This run uses the ASAP7 PDK with modified .lib files. The gates' delay, capacitance and power values were changed, so the results differ from those of the original ASAP7. The other PDK files (.lef, .gds, wire RC) are unchanged.

==> config.mk <==
export PLATFORM = asap7
export DESIGN_NAME = mux_seq_n_flat
export DESIGN_NICKNAME = d
export VERILOG_FILES = /design/src/rtl/mux_seq_n_pkg.sv /design/src/rtl/mux_seq_n_if.sv /design/src/rtl/mux_n_comb.sv /design/src/rtl/mux_seq_n.sv /design/src/flat_wrapper.sv
export SDC_FILE = /design/constraint.sdc
export NUM_CORES = 1
export LEC_CHECK = 0
export BUFFER_PORTS_ARGS = -buffer_cell BUFx2_ASAP7_75t_R
export CAP_MARGIN = 40
export CORE_MARGIN = 1
export CORE_UTILIZATION = 48
export CORNER = WC
export CTS_CLUSTER_SIZE = 40
export DETAILED_ROUTE_END_ITERATION = 10
export HOLD_SLACK_MARGIN = 15.0
export PLACE_DENSITY = 0.78
export SYNTH_ARGS = -nofsm -noshare
export SYNTH_HDL_FRONTEND = slang
export SYNTH_SLANG_ARGS = --single-unit
export WC_NLDM_LIB_FILES = /design/modified/asap7sc7p5t_AO_RVT_SS_nldm_211120.lib /design/modified/asap7sc7p5t_INVBUF_RVT_SS_nldm_220122.lib /design/modified/asap7sc7p5t_OA_RVT_SS_nldm_211120.lib /design/modified/asap7sc7p5t_SIMPLE_RVT_SS_nldm_211120.lib /design/modified/asap7sc7p5t_SEQ_RVT_SS_nldm_220123.lib
==> constraint.sdc <==
# times in ps, capacitances in fF
create_clock -name clk -period 285 [get_ports clk]
set_clock_uncertainty 15 [all_clocks]
set_input_delay 28.5 -clock clk [delete_from_list [all_inputs] [get_ports clk]]
set_output_delay 28.5 -clock clk [all_outputs]
set_load 1 [all_outputs]
==> src/rtl/mux_seq_n_pkg.sv <==
// rtl/mux_seq_n_pkg.sv - shared state encoding and index-width helper for mux_seq_n
package mux_seq_pkg;

  typedef enum logic [1:0] {
    IDLE   = 2'd0,
    SINGLE = 2'd1,
    SCAN   = 2'd2
  } state_e;

  function automatic int sel_w(input int n);
    return (n > 1) ? $clog2(n) : 1;
  endfunction

endpackage

==> src/rtl/mux_seq_n_if.sv <==
// rtl/mux_seq_n_if.sv - output beat stream of mux_seq_n (data, index, last, valid/ready)
interface mux_seq_n_if #(
  parameter int W    = 8,
  parameter int SELW = 2
);
  logic signed [W-1:0] out_data;
  logic [SELW-1:0]     out_idx;
  logic                out_valid;
  logic                out_ready;
  logic                out_last;

  modport master (
    output out_data, out_idx, out_valid, out_last,
    input  out_ready
  );

  modport slave (
    input  out_data, out_idx, out_valid, out_last,
    output out_ready
  );
endinterface

==> src/rtl/mux_n_comb.sv <==
// rtl/mux_n_comb.sv - combinational N-way indexed selector; MUX_SEQ_OOR_ZERO_EN picks zero vs clamp for out-of-range idx
module mux_n_comb #(
  parameter int N    = 4,
  parameter int W    = 8,
  parameter int SELW = 2
) (
  input  logic [N*W-1:0]      data,
  input  logic [SELW-1:0]     idx,
  output logic signed [W-1:0] y,
  output logic [SELW-1:0]     y_idx
);

  always_comb begin
`ifdef MUX_SEQ_OOR_ZERO_EN
    y     = '0;
    y_idx = idx;
`else
    y     = data[(N-1)*W +: W];
    y_idx = SELW'(N-1);
`endif
    for (int i = 0; i < N; i++) begin
      if (idx == SELW'(i)) begin
        y     = data[i*W +: W];
        y_idx = idx;
      end
    end
  end

endmodule

==> src/rtl/mux_seq_n.sv <==
// rtl/mux_seq_n.sv - N-channel signed selector, manual or scan mode, registered valid/ready output
module mux_seq_n
  import mux_seq_pkg::*;
#(
  parameter int N    = 4,
  parameter int W    = 8,
  parameter int SELW = sel_w(N)
) (
  input  logic            clk,
  input  logic            rst_n,
  input  logic [N*W-1:0]  ch_data,
  input  logic [SELW-1:0] sel,
  input  logic            mode,
  input  logic            req,
  input  logic            abort,
  output logic            busy,
  output logic            done,
  mux_seq_n_if.master     stream
);

  localparam logic [1:0] ST_IDLE   = IDLE;
  localparam logic [1:0] ST_SINGLE = SINGLE;
  localparam logic [1:0] ST_SCAN   = SCAN;

  logic [1:0]          state;
  logic [SELW-1:0]     nidx;
  logic signed [W-1:0] mux_y;
  logic [SELW-1:0]     mux_idx;
  logic                accept;

  assign accept = stream.out_valid && stream.out_ready;

  // One selector serves both the start load and every scan advance.
  always_comb begin
    nidx = sel;
    if (state == ST_SCAN) begin
      nidx = stream.out_idx + SELW'(1);
    end else if (mode) begin
      nidx = '0;
    end
  end

  mux_n_comb #(
    .N    (N),
    .W    (W),
    .SELW (SELW)
  ) u_sel (
    .data  (ch_data),
    .idx   (nidx),
    .y     (mux_y),
    .y_idx (mux_idx)
  );

  always_ff @(posedge clk) begin
    if (!rst_n) begin
      state            <= ST_IDLE;
      stream.out_data  <= '0;
      stream.out_idx   <= '0;
      stream.out_valid <= 1'b0;
      stream.out_last  <= 1'b0;
      busy             <= 1'b0;
      done             <= 1'b0;
    end else if (abort) begin
      state            <= ST_IDLE;
      stream.out_valid <= 1'b0;
      stream.out_last  <= 1'b0;
      busy             <= 1'b0;
      done             <= 1'b0;
    end else begin
      done <= 1'b0;
      case (state)
        ST_IDLE: begin
          if (req) begin
            stream.out_data  <= mux_y;
            stream.out_idx   <= mux_idx;
            stream.out_valid <= 1'b1;
            stream.out_last  <= !mode;
            busy             <= 1'b1;
            state            <= mode ? ST_SCAN : ST_SINGLE;
          end
        end
        ST_SINGLE: begin
          if (accept) begin
            stream.out_valid <= 1'b0;
            stream.out_last  <= 1'b0;
            done             <= 1'b1;
            busy             <= 1'b0;
            state            <= ST_IDLE;
          end
        end
        ST_SCAN: begin
          if (accept) begin
            if (stream.out_idx == SELW'(N-1)) begin
              stream.out_valid <= 1'b0;
              stream.out_last  <= 1'b0;
              done             <= 1'b1;
              busy             <= 1'b0;
              state            <= ST_IDLE;
            end else begin
              stream.out_data <= mux_y;
              stream.out_idx  <= mux_idx;
              stream.out_last <= (nidx == SELW'(N-1));
            end
          end
        end
        default: begin
          stream.out_valid <= 1'b0;
          stream.out_last  <= 1'b0;
          busy             <= 1'b0;
          state            <= ST_IDLE;
        end
      endcase
    end
  end

endmodule

==> src/flat_wrapper.sv <==
// flat-port wrapper written by rule: the top's interface ports become plain ports
module mux_seq_n_flat import mux_seq_pkg::*;
#(
  parameter int N    = 4,
  parameter int W    = 8,
  parameter int SELW = sel_w(N)
)
  (clk, rst_n, ch_data, sel, mode, req, abort, busy, done, stream_out_data, stream_out_idx, stream_out_valid, stream_out_last, stream_out_ready);
  mux_seq_n_if #(.W(W), .SELW(SELW)) stream_i ();
  input  logic clk;
  input  logic rst_n;
  input  logic [N*W-1:0] ch_data;
  input  logic [SELW-1:0] sel;
  input  logic mode;
  input  logic req;
  input  logic abort;
  output logic busy;
  output logic done;
  output wire logic [$bits(stream_i.out_data)-1:0] stream_out_data;
  output wire logic [$bits(stream_i.out_idx)-1:0] stream_out_idx;
  output wire logic [$bits(stream_i.out_valid)-1:0] stream_out_valid;
  output wire logic [$bits(stream_i.out_last)-1:0] stream_out_last;
  input wire logic [$bits(stream_i.out_ready)-1:0] stream_out_ready;
  assign stream_out_data = stream_i.out_data;
  assign stream_out_idx = stream_i.out_idx;
  assign stream_out_valid = stream_i.out_valid;
  assign stream_out_last = stream_i.out_last;
  assign stream_i.out_ready = stream_out_ready;
  mux_seq_n #(.N(N), .W(W), .SELW(SELW)) u_core (.clk(clk), .rst_n(rst_n), .ch_data(ch_data), .sel(sel), .mode(mode), .req(req), .abort(abort), .busy(busy), .done(done), .stream(stream_i));
endmodule
==> asap7_excerpts/config.mk <==
# From asap7/config.mk (excerpt)
# A value set with ?= is a default, which the design's own settings replace.
export DONT_USE_CELLS          = *x1p*_ASAP7* *xp*_ASAP7*
export DONT_USE_CELLS          += SDF* ICG*
export MIN_ROUTING_LAYER       ?= M2
export MIN_CLK_ROUTING_LAYER   ?= M4
export MAX_ROUTING_LAYER       ?= M7
==> asap7_excerpts/tech.lef <==
# From asap7/lef/asap7_tech_1x_201209.lef (excerpt)
LAYER M2
  TYPE ROUTING ;
  DIRECTION HORIZONTAL ;
  WIDTH 0.018 ;
  PITCH 0.045 0.036 ;
END M2
LAYER M3
  TYPE ROUTING ;
  DIRECTION VERTICAL ;
  PITCH 0.036 ;
  WIDTH 0.018 ;
END M3
LAYER M4
  TYPE ROUTING ;
  DIRECTION HORIZONTAL ;
  PITCH 0.048 ;
  WIDTH 0.024 ;
END M4
LAYER M5
  TYPE ROUTING ;
  DIRECTION VERTICAL ;
  PITCH 0.048 ;
  WIDTH 0.024 ;
END M5
LAYER M6
  TYPE ROUTING ;
  DIRECTION HORIZONTAL ;
  PITCH 0.064 ;
  WIDTH 0.032 ;
END M6
LAYER M7
  TYPE ROUTING ;
  DIRECTION VERTICAL ;
  PITCH 0.064 ;
  WIDTH 0.032 ;
  TYPE ROUTING ;
  DIRECTION VERTICAL ;
END M7
# From asap7/lef/asap7sc7p5t_28_R_1x_220121a.lef (excerpt)
SITE asap7sc7p5t
  CLASS CORE ;
  SIZE 0.054 BY 0.270 ;
END asap7sc7p5t
==> asap7_excerpts/setRC.tcl <==
# From asap7/setRC.tcl (excerpt)
# kohm/um and fF/um, for estimates until the routed wires are extracted.
set_layer_rc -layer M2 -resistance 4.62311E-02 -capacitance 1.84542E-01
set_layer_rc -layer M3 -resistance 3.63251E-02 -capacitance 1.53955E-01
set_layer_rc -layer M4 -resistance 2.03083E-02 -capacitance 1.89434E-01
set_layer_rc -layer M5 -resistance 1.93005E-02 -capacitance 1.71593E-01
set_layer_rc -layer M6 -resistance 1.18619E-02 -capacitance 1.76146E-01
set_layer_rc -layer M7 -resistance 1.25311E-02 -capacitance 1.47030E-01
set_wire_rc -signal -resistance 3.23151E-02 -capacitance 1.73323E-01
set_wire_rc -clock -resistance 5.13971E-02 -capacitance 1.44549E-01
==> asap7_excerpts/modified/cells.lib <==
/* modified .lib: these are not the original PDK's values */
/* An excerpt, not the whole library; the values are the modified ones that the flow read. It holds,
   for a selection of cell families, the type with the most instances after synthesis. Some cells of
   the worst setup path after layout are included. Delay tables are given for some arcs of that
   path, cut to the rows and columns near its slews and loads. Where several tables fit an arc's
   edges, the slowest sets its delay; tables that set no delay on this path are left out. Further
   tables are examples, with their first few index points only. Units and nominal conditions, the
   same in each file, are given once. Other cells, attributes and tables are omitted. */
/* /design/modified/asap7sc7p5t_AO_RVT_SS_nldm_211120.lib (modified) */
library (asap7sc7p5t_AO_RVT_SS_nldm_211120) {
  delay_model : table_lookup;
  capacitive_load_unit (1,ff);
  leakage_power_unit : "1pW";
  time_unit : "1ps";
  voltage_unit : "1V";
  input_threshold_pct_fall : 50;
  input_threshold_pct_rise : 50;
  nom_voltage : 0.63;
  output_threshold_pct_fall : 50;
  output_threshold_pct_rise : 50;
  slew_lower_threshold_pct_fall : 10;
  slew_lower_threshold_pct_rise : 10;
  slew_upper_threshold_pct_fall : 90;
  slew_upper_threshold_pct_rise : 90;
  lu_table_template (delay_template_7x7_x1) {
    variable_1 : input_net_transition;
    variable_2 : total_output_net_capacitance;
  }
  power_lut_template (power_template_7x7_x1) {
    variable_1 : input_transition_time;
    variable_2 : total_output_net_capacitance;
  }
  cell (AO211x2_ASAP7_75t_R) {
    area : 0.23328;
    leakage_power () {
      value : 2890.86;
    }
    pin (Y) {
      direction : output;
      function : "(A1 * A2) + (B) + (C)";
      max_capacitance : 92.16;
      internal_power () {
        related_pin : "C";
        when : "(!A1 * !A2 * !B)";
        rise_power (power_template_7x7_x1) {
          index_1 ("5, 10");
          index_2 ("1.44, 2.88");
          values ( \
            "0.159627, 0.166925", \
            "0.154252, 0.161654" \
          );
        }
      }
    }
    pin (A1) {
      direction : input;
      capacitance : 1.03756;
      rise_capacitance : 1.02641;
      fall_capacitance : 1.03756;
    }
    pin (A2) {
      direction : input;
      capacitance : 0.976593;
      rise_capacitance : 0.971046;
      fall_capacitance : 0.976593;
    }
    pin (B) {
      direction : input;
      capacitance : 0.944642;
      rise_capacitance : 0.934201;
      fall_capacitance : 0.944642;
    }
    pin (C) {
      direction : input;
      capacitance : 0.993507;
      rise_capacitance : 0.993507;
      fall_capacitance : 0.990964;
    }
  }
  cell (AO33x2_ASAP7_75t_R) {
    area : 0.1458;
    pin (Y) {
      direction : output;
      function : "(A1 * A2 * A3) + (B1 * B2 * B3)";
      max_capacitance : 92.16;
      timing () {
        related_pin : "B2";
        timing_sense : positive_unate;
        timing_type : combinational;
        when : "(A1 * A2 * !A3 * B1 * B3)";
        cell_fall (delay_template_7x7_x1) {
          index_1 ("5, 10, 20");
          index_2 ("1.44, 2.88, 5.76");
          values ( \
            "43.1581, 47.9549, 55.4527", \
            "44.1321, 48.9226, 56.4148", \
            "46.119, 50.9168, 58.4113" \
          );
        }
      }
    }
    pin (A1) {
      direction : input;
      capacitance : 0.562304;
      rise_capacitance : 0.559062;
      fall_capacitance : 0.562304;
    }
    pin (A2) {
      direction : input;
      capacitance : 0.485941;
      rise_capacitance : 0.485941;
      fall_capacitance : 0.482374;
    }
    pin (A3) {
      direction : input;
      capacitance : 0.527393;
      rise_capacitance : 0.527393;
      fall_capacitance : 0.522016;
    }
    pin (B1) {
      direction : input;
      capacitance : 0.602884;
      rise_capacitance : 0.602884;
      fall_capacitance : 0.602819;
    }
    pin (B2) {
      direction : input;
      capacitance : 0.531845;
      rise_capacitance : 0.531845;
      fall_capacitance : 0.52565;
    }
    pin (B3) {
      direction : input;
      capacitance : 0.557354;
      rise_capacitance : 0.557354;
      fall_capacitance : 0.55011;
    }
  }
}
/* /design/modified/asap7sc7p5t_INVBUF_RVT_SS_nldm_220122.lib (modified) */
library (asap7sc7p5t_INVBUF_RVT_SS_nldm_211120) {
  lu_table_template (delay_template_7x7_x1) {
    variable_1 : input_net_transition;
    variable_2 : total_output_net_capacitance;
  }
  cell (BUFx2_ASAP7_75t_R) {
    area : 0.0729;
    leakage_power () {
      value : 2866.57;
    }
    pin (Y) {
      direction : output;
      function : "A";
      max_capacitance : 92.16;
      timing () {
        related_pin : "A";
        timing_sense : positive_unate;
        timing_type : combinational;
        cell_fall (delay_template_7x7_x1) {
          index_1 ("20, 40, 80");
          index_2 ("2.88, 5.76");
          values ( \
            "23.6924, 28.6695", \
            "28.1267, 33.084", \
            "35.3121, 40.4602" \
          );
        }
      }
    }
    pin (A) {
      direction : input;
      capacitance : 0.521695;
      rise_capacitance : 0.521695;
      fall_capacitance : 0.521566;
    }
  }
  cell (INVx1_ASAP7_75t_R) {
    area : 0.04374;
    leakage_power () {
      value : 1145.6;
    }
    pin (Y) {
      direction : output;
      function : "!A";
      max_capacitance : 46.08;
      timing () {
        related_pin : "A";
        timing_sense : negative_unate;
        timing_type : combinational;
        cell_rise (delay_template_7x7_x1) {
          index_1 ("5, 10");
          index_2 ("0.72, 1.44");
          values ( \
            "10.4328, 15.3545", \
            "12.2908, 17.2464" \
          );
        }
      }
    }
    pin (A) {
      direction : input;
      capacitance : 0.596129;
      rise_capacitance : 0.596129;
      fall_capacitance : 0.595455;
    }
  }
}
/* /design/modified/asap7sc7p5t_OA_RVT_SS_nldm_211120.lib (modified) */
library (asap7sc7p5t_OA_RVT_SS_nldm_211120) {
  lu_table_template (delay_template_7x7_x1) {
    variable_1 : input_net_transition;
    variable_2 : total_output_net_capacitance;
  }
  power_lut_template (power_template_7x7_x1) {
    variable_1 : input_transition_time;
    variable_2 : total_output_net_capacitance;
  }
  cell (OA21x2_ASAP7_75t_R) {
    area : 0.10206;
    leakage_power () {
      value : 2171.24;
    }
    pin (Y) {
      direction : output;
      function : "(A1 * B) + (A2 * B)";
      max_capacitance : 92.16;
      timing () {
        related_pin : "B";
        timing_sense : positive_unate;
        timing_type : combinational;
        when : "(A1 * !A2)";
        cell_fall (delay_template_7x7_x1) {
          index_1 ("10, 20, 40");
          index_2 ("1.44, 2.88, 5.76");
          values ( \
            "16.5187, 19.3003, 24.0937", \
            "18.8358, 21.6203, 26.4203", \
            "23.1373, 25.9482, 30.8037" \
          );
        }
      }
      internal_power () {
        related_pin : "B";
        when : "(!A1 * A2)";
        rise_power (power_template_7x7_x1) {
          index_1 ("5, 10, 20");
          index_2 ("1.44, 2.88");
          values ( \
            "0.213364, 0.222737", \
            "0.210378, 0.219421", \
            "0.205336, 0.213525" \
          );
        }
      }
    }
    pin (A1) {
      direction : input;
      capacitance : 0.595086;
      rise_capacitance : 0.589664;
      fall_capacitance : 0.595086;
    }
    pin (A2) {
      direction : input;
      capacitance : 0.629792;
      rise_capacitance : 0.629792;
      fall_capacitance : 0.628888;
    }
    pin (B) {
      direction : input;
      capacitance : 0.616665;
      rise_capacitance : 0.616665;
      fall_capacitance : 0.609635;
    }
  }
}
/* /design/modified/asap7sc7p5t_SIMPLE_RVT_SS_nldm_211120.lib (modified) */
library (asap7sc7p5t_SIMPLE_RVT_SS_nldm_211120) {
  lu_table_template (delay_template_7x7_x1) {
    variable_1 : input_net_transition;
    variable_2 : total_output_net_capacitance;
  }
  cell (AND2x2_ASAP7_75t_R) {
    area : 0.08748;
    leakage_power () {
      value : 3139.26;
    }
    pin (Y) {
      direction : output;
      function : "(A * B)";
      max_capacitance : 92.16;
    }
    pin (A) {
      direction : input;
      capacitance : 0.456446;
      rise_capacitance : 0.456446;
      fall_capacitance : 0.445897;
    }
    pin (B) {
      direction : input;
      capacitance : 0.500196;
      rise_capacitance : 0.499686;
      fall_capacitance : 0.500196;
    }
  }
  cell (AND4x2_ASAP7_75t_R) {
    area : 0.11664;
    pin (Y) {
      direction : output;
      function : "(A * B * C * D)";
      max_capacitance : 92.16;
      timing () {
        related_pin : "C";
        timing_sense : positive_unate;
        timing_type : combinational;
        cell_fall (delay_template_7x7_x1) {
          index_1 ("20, 40");
          index_2 ("5.76, 11.52");
          values ( \
            "31.5919, 41.9511", \
            "36.7788, 47.1421" \
          );
        }
      }
    }
    pin (A) {
      direction : input;
      capacitance : 0.562956;
      rise_capacitance : 0.562539;
      fall_capacitance : 0.562956;
    }
    pin (B) {
      direction : input;
      capacitance : 0.520348;
      rise_capacitance : 0.520348;
      fall_capacitance : 0.510621;
    }
    pin (C) {
      direction : input;
      capacitance : 0.516646;
      rise_capacitance : 0.516646;
      fall_capacitance : 0.505994;
    }
    pin (D) {
      direction : input;
      capacitance : 0.534673;
      rise_capacitance : 0.534673;
      fall_capacitance : 0.52281;
    }
  }
  cell (NAND2x1_ASAP7_75t_R) {
    area : 0.08748;
    leakage_power () {
      value : 1111.69;
    }
    pin (Y) {
      direction : output;
      function : "(!A) + (!B)";
      max_capacitance : 46.08;
      timing () {
        related_pin : "A";
        timing_sense : negative_unate;
        timing_type : combinational;
        cell_rise (delay_template_7x7_x1) {
          index_1 ("5, 10, 20");
          index_2 ("0.72, 1.44");
          values ( \
            "11.775, 15.5087", \
            "13.0684, 16.8342", \
            "15.8513, 19.5942" \
          );
        }
      }
    }
    pin (A) {
      direction : input;
      capacitance : 0.860156;
      rise_capacitance : 0.860156;
      fall_capacitance : 0.829951;
    }
    pin (B) {
      direction : input;
      capacitance : 0.859733;
      rise_capacitance : 0.859647;
      fall_capacitance : 0.859733;
    }
  }
  cell (NOR2x1_ASAP7_75t_R) {
    area : 0.08748;
    leakage_power () {
      value : 1555.41;
    }
    pin (Y) {
      direction : output;
      function : "(!A * !B)";
      max_capacitance : 46.08;
      timing () {
        related_pin : "A";
        timing_sense : negative_unate;
        timing_type : combinational;
        cell_rise (delay_template_7x7_x1) {
          index_1 ("5, 10");
          index_2 ("0.72, 1.44, 2.88");
          values ( \
            "13.8053, 18.4089, 27.5156", \
            "15.421, 20.0588, 29.2029" \
          );
        }
      }
    }
    pin (A) {
      direction : input;
      capacitance : 0.977813;
      rise_capacitance : 0.949616;
      fall_capacitance : 0.977813;
    }
    pin (B) {
      direction : input;
      capacitance : 0.99388;
      rise_capacitance : 0.99388;
      fall_capacitance : 0.992088;
    }
  }
  cell (OR3x1_ASAP7_75t_R) {
    area : 0.08748;
    leakage_power () {
      value : 1502.17;
    }
    pin (Y) {
      direction : output;
      function : "(A) + (B) + (C)";
      max_capacitance : 46.08;
    }
    pin (A) {
      direction : input;
      capacitance : 0.505245;
      rise_capacitance : 0.505245;
      fall_capacitance : 0.504564;
    }
    pin (B) {
      direction : input;
      capacitance : 0.470031;
      rise_capacitance : 0.463964;
      fall_capacitance : 0.470031;
    }
    pin (C) {
      direction : input;
      capacitance : 0.47051;
      rise_capacitance : 0.462291;
      fall_capacitance : 0.47051;
    }
  }
  cell (OR4x1_ASAP7_75t_R) {
    area : 0.10206;
    pin (Y) {
      direction : output;
      function : "(A) + (B) + (C) + (D)";
      max_capacitance : 46.08;
      timing () {
        related_pin : "D";
        timing_sense : positive_unate;
        timing_type : combinational;
        cell_fall (delay_template_7x7_x1) {
          index_1 ("10, 20");
          index_2 ("1.44, 2.88");
          values ( \
            "50.7336, 58.7112", \
            "52.1581, 60.1332" \
          );
        }
      }
    }
    pin (A) {
      direction : input;
      capacitance : 0.509669;
      rise_capacitance : 0.509669;
      fall_capacitance : 0.507076;
    }
    pin (B) {
      direction : input;
      capacitance : 0.46909;
      rise_capacitance : 0.463203;
      fall_capacitance : 0.46909;
    }
    pin (C) {
      direction : input;
      capacitance : 0.465385;
      rise_capacitance : 0.458111;
      fall_capacitance : 0.465385;
    }
    pin (D) {
      direction : input;
      capacitance : 0.48295;
      rise_capacitance : 0.474068;
      fall_capacitance : 0.48295;
    }
  }
  cell (XOR2x1_ASAP7_75t_R) {
    area : 0.17496;
    leakage_power () {
      value : 4390.7;
    }
    pin (Y) {
      direction : output;
      function : "(A * !B) + (!A * B)";
      max_capacitance : 46.08;
      timing () {
        related_pin : "A";
        timing_sense : positive_unate;
        timing_type : combinational;
        when : "!B";
        cell_rise (delay_template_7x7_x1) {
          index_1 ("5, 10");
          index_2 ("0.72, 1.44, 2.88");
          values ( \
            "14.8633, 17.8754, 23.623", \
            "15.9403, 18.9511, 24.6956" \
          );
        }
      }
    }
    pin (A) {
      direction : input;
      capacitance : 1.29497;
      rise_capacitance : 1.29497;
      fall_capacitance : 1.27997;
    }
    pin (B) {
      direction : input;
      capacitance : 1.30205;
      rise_capacitance : 1.30205;
      fall_capacitance : 1.25936;
    }
  }
}
/* /design/modified/asap7sc7p5t_SEQ_RVT_SS_nldm_220123.lib (modified) */
library (asap7sc7p5t_SEQ_RVT_SS_nldm_220123) {
  lu_table_template (delay_template_7x7) {
    variable_1 : input_net_transition;
    variable_2 : total_output_net_capacitance;
  }
  power_lut_template (passive_power_template_7x1) {
    variable_1 : input_transition_time;
  }
  cell (DFFHQNx1_ASAP7_75t_R) {
    area : 0.2916;
    leakage_power () {
      value : 4250.12;
    }
    pin (QN) {
      direction : output;
      function : "IQN";
      max_capacitance : 46.08;
      timing () {
        related_pin : "CLK";
        timing_sense : non_unate;
        timing_type : rising_edge;
        cell_fall (delay_template_7x7) {
          index_1 ("10, 20, 40");
          index_2 ("1.44, 2.88, 5.76, 11.52");
          values ( \
            "53.7609, 62.6627, 75.6133, 96.8252", \
            "56.2217, 65.1171, 78.0728, 99.2474", \
            "60.8644, 69.7619, 82.72, 103.933" \
          );
        }
      }
    }
    pin (CLK) {
      direction : input;
      capacitance : 0.397508;
      rise_capacitance : 0.397445;
      fall_capacitance : 0.397508;
      internal_power () {
        when : "(!D * !QN)";
        fall_power (passive_power_template_7x1) {
          index_1 ("5, 10");
          values ( \
            "0.491919, 0.489627" \
          );
        }
      }
    }
    pin (D) {
      direction : input;
      capacitance : 0.467006;
      rise_capacitance : 0.467006;
      fall_capacitance : 0.461605;
    }
    ff (IQN,IQNN) {
      clocked_on : "CLK";
      next_state : "!D";
    }
  }
}
Results with the modified .lib:
# --- Use of the excerpt's cells after synthesis ---
synth_cells_by_type:
  columns: ["cell", "count", "total_area_um2"]
  rows:
  - ["OA21x2", 28, 2.858]
  - ["DFFHQNx1", 15, 4.374]
  - ["INVx1", 14, 0.612]
  - ["AO211x2", 8, 1.866]
  - ["AO33x2", 8, 1.166]
  - ["AND2x2", 5, 0.437]
  - ["NAND2x1", 5, 0.437]
  - ["BUFx2", 4, 0.292]
  - ["NOR2x1", 3, 0.262]
  - ["OR3x1", 2, 0.175]
  - ["XOR2x1", 1, 0.175]
  - ["AND4x2", 1, 0.117]
  - ["OR4x1", 1, 0.102]
  - ["other types (14)", 32, 3.543]
  - ["all cells", 127, 16.417]

# --- Slew, load and delay along the final worst setup path ---
# Loads are pin plus wire capacitance. Wire resistance can move a delay away from a plain table lookup.
layout_path_start:
  kind: "reg2reg"
  launch_clk_at_ps: 38.1
layout_path_arcs:
  columns: ["cell", "arc", "edge_in_out", "wire_delay_in_ps", "input_transition_ps", "fanout", "load_cap_fF", "cell_delay_ps"]
  rows:
  - ["DFFHQNx1", "CLK to QN", "rise to fall", 0.0, 24.8, 4, 3.36, 68.3]
  - ["BUFx2", "A to Y", "fall to fall", 0.1, 41.1, 5, 3.31, 29.0]
  - ["OR4x1", "D to Y", "fall to fall", 0.2, 15.6, 3, 2.26, 55.9]
  - ["AND4x2", "C to Y", "fall to fall", 0.3, 31.0, 11, 9.03, 39.6]
  - ["OA21x2", "B to Y", "fall to fall", 1.2, 39.5, 1, 0.67, 21.5]
  - ["AO33x2", "B2 to Y", "fall to fall", 0.0, 8.6, 1, 0.65, 41.2]
layout_path_end:
  arrival_ps: 295.6
  required_ps: 304.3
  path_slack_ps: 8.7

Results with the modified .lib:
==> summary.md <==
| Metric | Value |
|---|---|
| Slew margin rel. | roughly 76% |
| DR WL/cell | between 1.5 and 2 um |
| RSZ-0062 raised after global routing | no |
| Register area share after synthesis | 26.6% |
| CTS tree | built |
| Die Y | approximately 7.8 um |
| Nets@finish | about 230 |
| Hold WC Path Type | input port to register |
| PwrDens | ~6300 mW/mm^2 |
| Area post-placement | 21.6 um^2 |
| Worst R2R End | u_core.stream.out_data[4] |
| R2R depth | 5 |
| # DRC | 0 |
| Peak supply drop | 4.23 mV |
| Beginning of the worst hold path | stream_out_ready |
| H-tree levels | 1 |
| Slew @ Worst Pin | 75.9 ps |
| Critical path fanouts, max | 11 |
| Worst-path clk slew | approximately 25 ps |
| TritonCTS buffer count | 3 |
| Slowest stage delay, CP | 68 ps |
| Worst Slack Setup Final | 8.70 ps |
| Warnings, synthesis | 1 |
| Cells after Synth | approximately 130 |
| Antenna Nets Post-Route | 0 |
| GRT Util Overall | under 10% |
| Fraction of layout cells with a size suffix above 1 | 72.0% |
| First-pass GRT wire length | 648 um |
| Mapped cell area | about 16 um^2 |
| Post-route cell area | roughly 22 um^2 |
| Pin count of the biggest net entering global routing | 20 |
| Reg2reg start | u_core.state[1] |
| Via density | approximately 6.5 |
| Max-Cap Viols | 0 |
| Final setup TNS | 0 ps |
| Port Buffers | 53 |
| Num rows | 21 |
| Critical-path top delay cell | DFFHQNx1 |
| Avg Inst Size Synth | between 0.1 and 0.15 um^2 |
| I/O pin count | 54 |
| Static leakage | 365 nW |
| DRT Pass-1 Iters | 2 |
| Buffer depth of the longest clock path | 2 |
| Root Buffer | BUFx2 |
| Final hold vios | 0 |
| Post-route minimum period | 276 ps |
| Die ar. | around 60 um^2 |
| Crit end category | register |
| Core Footprint | around 33 um^2 |
| Yosys reg bits | 15 |
| Max Freq | roughly 3.6 GHz |
| Cell Int Power | slightly above 0.0001 W |
| Tot Pwr | approximately 0.00014 W |
| Hold EP | u_core.done |
| Pins over their slew limit | 0 |
| Syn Nets | around 170 |
| RePlAce Congestion | 0.514 |
| Comb power frac | 38.0% |
| Syn-to-layout area delta | 36.1% |
| FF-to-FF setup slack | roughly 8.7 ps |
| CP Data Required Time | between 300 and 400 ps |
| Crit start category | register |
| Clk sink count | 15 |
| Ranking of synthesized cells by area | DFFHQNx1 27%, OA21x2 17%, AO211x2 11%, AO33x2 7.1%, OA211x2 4.3% |
| Status | completed |
| Sw power | between 0.00003 and 0.00004 W |
| Ant. Diodes | 0 |
| Via total after detailed routing | about 1.5k |
| Worst Hold Depth | 3 |
| Sequential Power Share | between 40% and 50% |
| Worst path buffer plus inverter count | 1 |
| Final count of negative-setup-slack endpoints | 0 |
| Die width | roughly 7.8 um |
| Clock Latency Late Sink | around 38 ps |
| Share of the synthesized area in the top cell type | a little over a quarter |
| DP Worst Slack | around 1.5 ps |
| Vias in the first global route | between 1.5k and 2k |
| Biggest area consumer among synthesized cells | DFFHQNx1 |
| CP arrival | a little under 300 ps |
| Post-DP HPWL | 321 um |
| Routed wire length | 401 um |
| Post-synthesis cell type count | 27 |
| Crit Path Class | register to register |
| Switching part of the total | between 20 and 30% |
| Cells along the critical path | BUFx2 > OR4x1 > AND4x2 > OA21x2 > AO33x2 |
| DR iter-0 viols | 26 |
| Delay-heaviest family, CP | simple AND/OR/NAND/NOR gates |
| Grt ovf | 0 |
| Clock network fraction of design power | between 10% and 20% |
| Final Cycle Share | a little over nine tenths |
| Starting Density | about 50% |
what timing repair did:
item                                   in CTS  in global routing
setup buffers                               2                  1
resized for setup                           0                  1
pin swaps                                   1                  1
setup endpoints to repair                   5                  8
hold buffers                                2                  0
endpoints found under the hold margin       1                  0
cell families (layout without fill, tap and decap cells):
kind of cell    count (synthesis)  in the layout  share of synthesized area, %
flops                          15             15                          26.6
xor+xnor                        1              1                          1.07
buf+inv                        27             93                          10.6
simple gates                   25             25                          14.2
compound gates                 59             59                          47.5
state kept, by name, indices dropped and copies added (netlist names):
register                 count
u_core.done                  1
u_core.stream.out_idx        2
u_core.stream.out_valid      1
u_core.stream.out_last       1
u_core.stream.out_data       8
u_core.state                 2
worst min-delay path, cell delays in order:
cell,delay (ps)
BUFx2,17
AND2x2,22
AND3x1,16
routing by layer:
layer,share of wire [%],global-route usage [%],wire length [um],up-vias
M7,0,0,0,-
M6,0,0,0,0
M5,7.2,4.11,29,0
M4,12,2.85,49,30
M3,46,16.8,185,113
M2,34,16.8,137,787
M1,-,-,-,601
cell usage in the layout, fill, tap and decap left out, types with 4 or more instances in the layout:
cell type,netlist,final
NAND2x1,5,5
AND2x2,5,5
OA211x2,6,6
AO211x2,8,8
INVx1,14,14
AO33x2,8,8
DFFHQNx1,15,15
BUFx2,4,70
INVx2,4,4
OA21x2,28,28
how the worst max path moves through the flow:
stage,cells past startpoint,endpoint,from
floorplan,6,u_core.stream.out_data[0],u_core.stream.out_idx[0]
global placement,5,u_core.stream.out_data[4],u_core.state[1]
detailed placement,5,u_core.stream.out_data[3],u_core.state[1]
CTS,6,u_core.stream.out_data[4],u_core.state[1]
global route,5,u_core.stream.out_data[4],u_core.state[1]
finish,5,u_core.stream.out_data[4],u_core.state[1]
through the flow:
| step | hold slack [ps] | utilization, % | instances |
|---|---|---|---|
| 6_report | 16.4 | 68.2 | 235 |
| 5_1_grt | 15.9 | 68.2 | 235 |
| 4_1_cts | 15.8 | 68.0 | 234 |
| 3_5_place_dp | 59.0 | 65.9 | 226 |
| 3_3_place_gp | 57.4 | 65.9 | 226 |
| 2_1_floorplan | 37.1 | - | 127 |
Yosys cell counts:
| master | instances |
|---|---|
| AO211x2 | 8 |
| BUFx6f | 3 |
| BUFx2 | 4 |
| INVx3 | 1 |
| AND4x1 | 3 |
| AND3x1 | 4 |
| OA211x2 | 6 |
| OR3x1 | 2 |
| AO21x1 | 3 |
| NOR2x2 | 1 |
| OR4x1 | 1 |
| OAI21x1 | 1 |
| AO31x2 | 1 |
| OA31x2 | 1 |
| AOI21x1 | 2 |
| NAND2x1 | 5 |
| AND4x2 | 1 |
| AO221x1 | 1 |
| XOR2x1 | 1 |
| INVx1 | 14 |
| BUFx3 | 1 |
| AND2x2 | 5 |
| AO33x2 | 8 |
| INVx2 | 4 |
| OA21x2 | 28 |
| DFFHQNx1 | 15 |
| NOR2x1 | 3 |
cell type report:
type	count	area, um^2
Clock buffer	4	0.292
Fill cell	178	10.4
Inverter	19	0.919
Multi-Input combinational cell	85	10.3
Sequential cell	15	4.37
Tap cell	42	1.22
Timing Repair Buffer	70	5.22
power by group through the flow:
stage | combinational (W) | clock, W | sequential, W
after global placement | 0.0000510 | 0 | 0.0000610
after CTS | 0.0000529 | 0.0000281 | 0.0000593
after floorplan | 0.0000355 | 0 | 0.0000616
final | 0.0000533 | 0.0000276 | 0.0000593
after detailed placement | 0.0000514 | 0 | 0.0000610
after global routing | 0.0000550 | 0.0000294 | 0.0000593
Power figures use the tool's default switching activity.
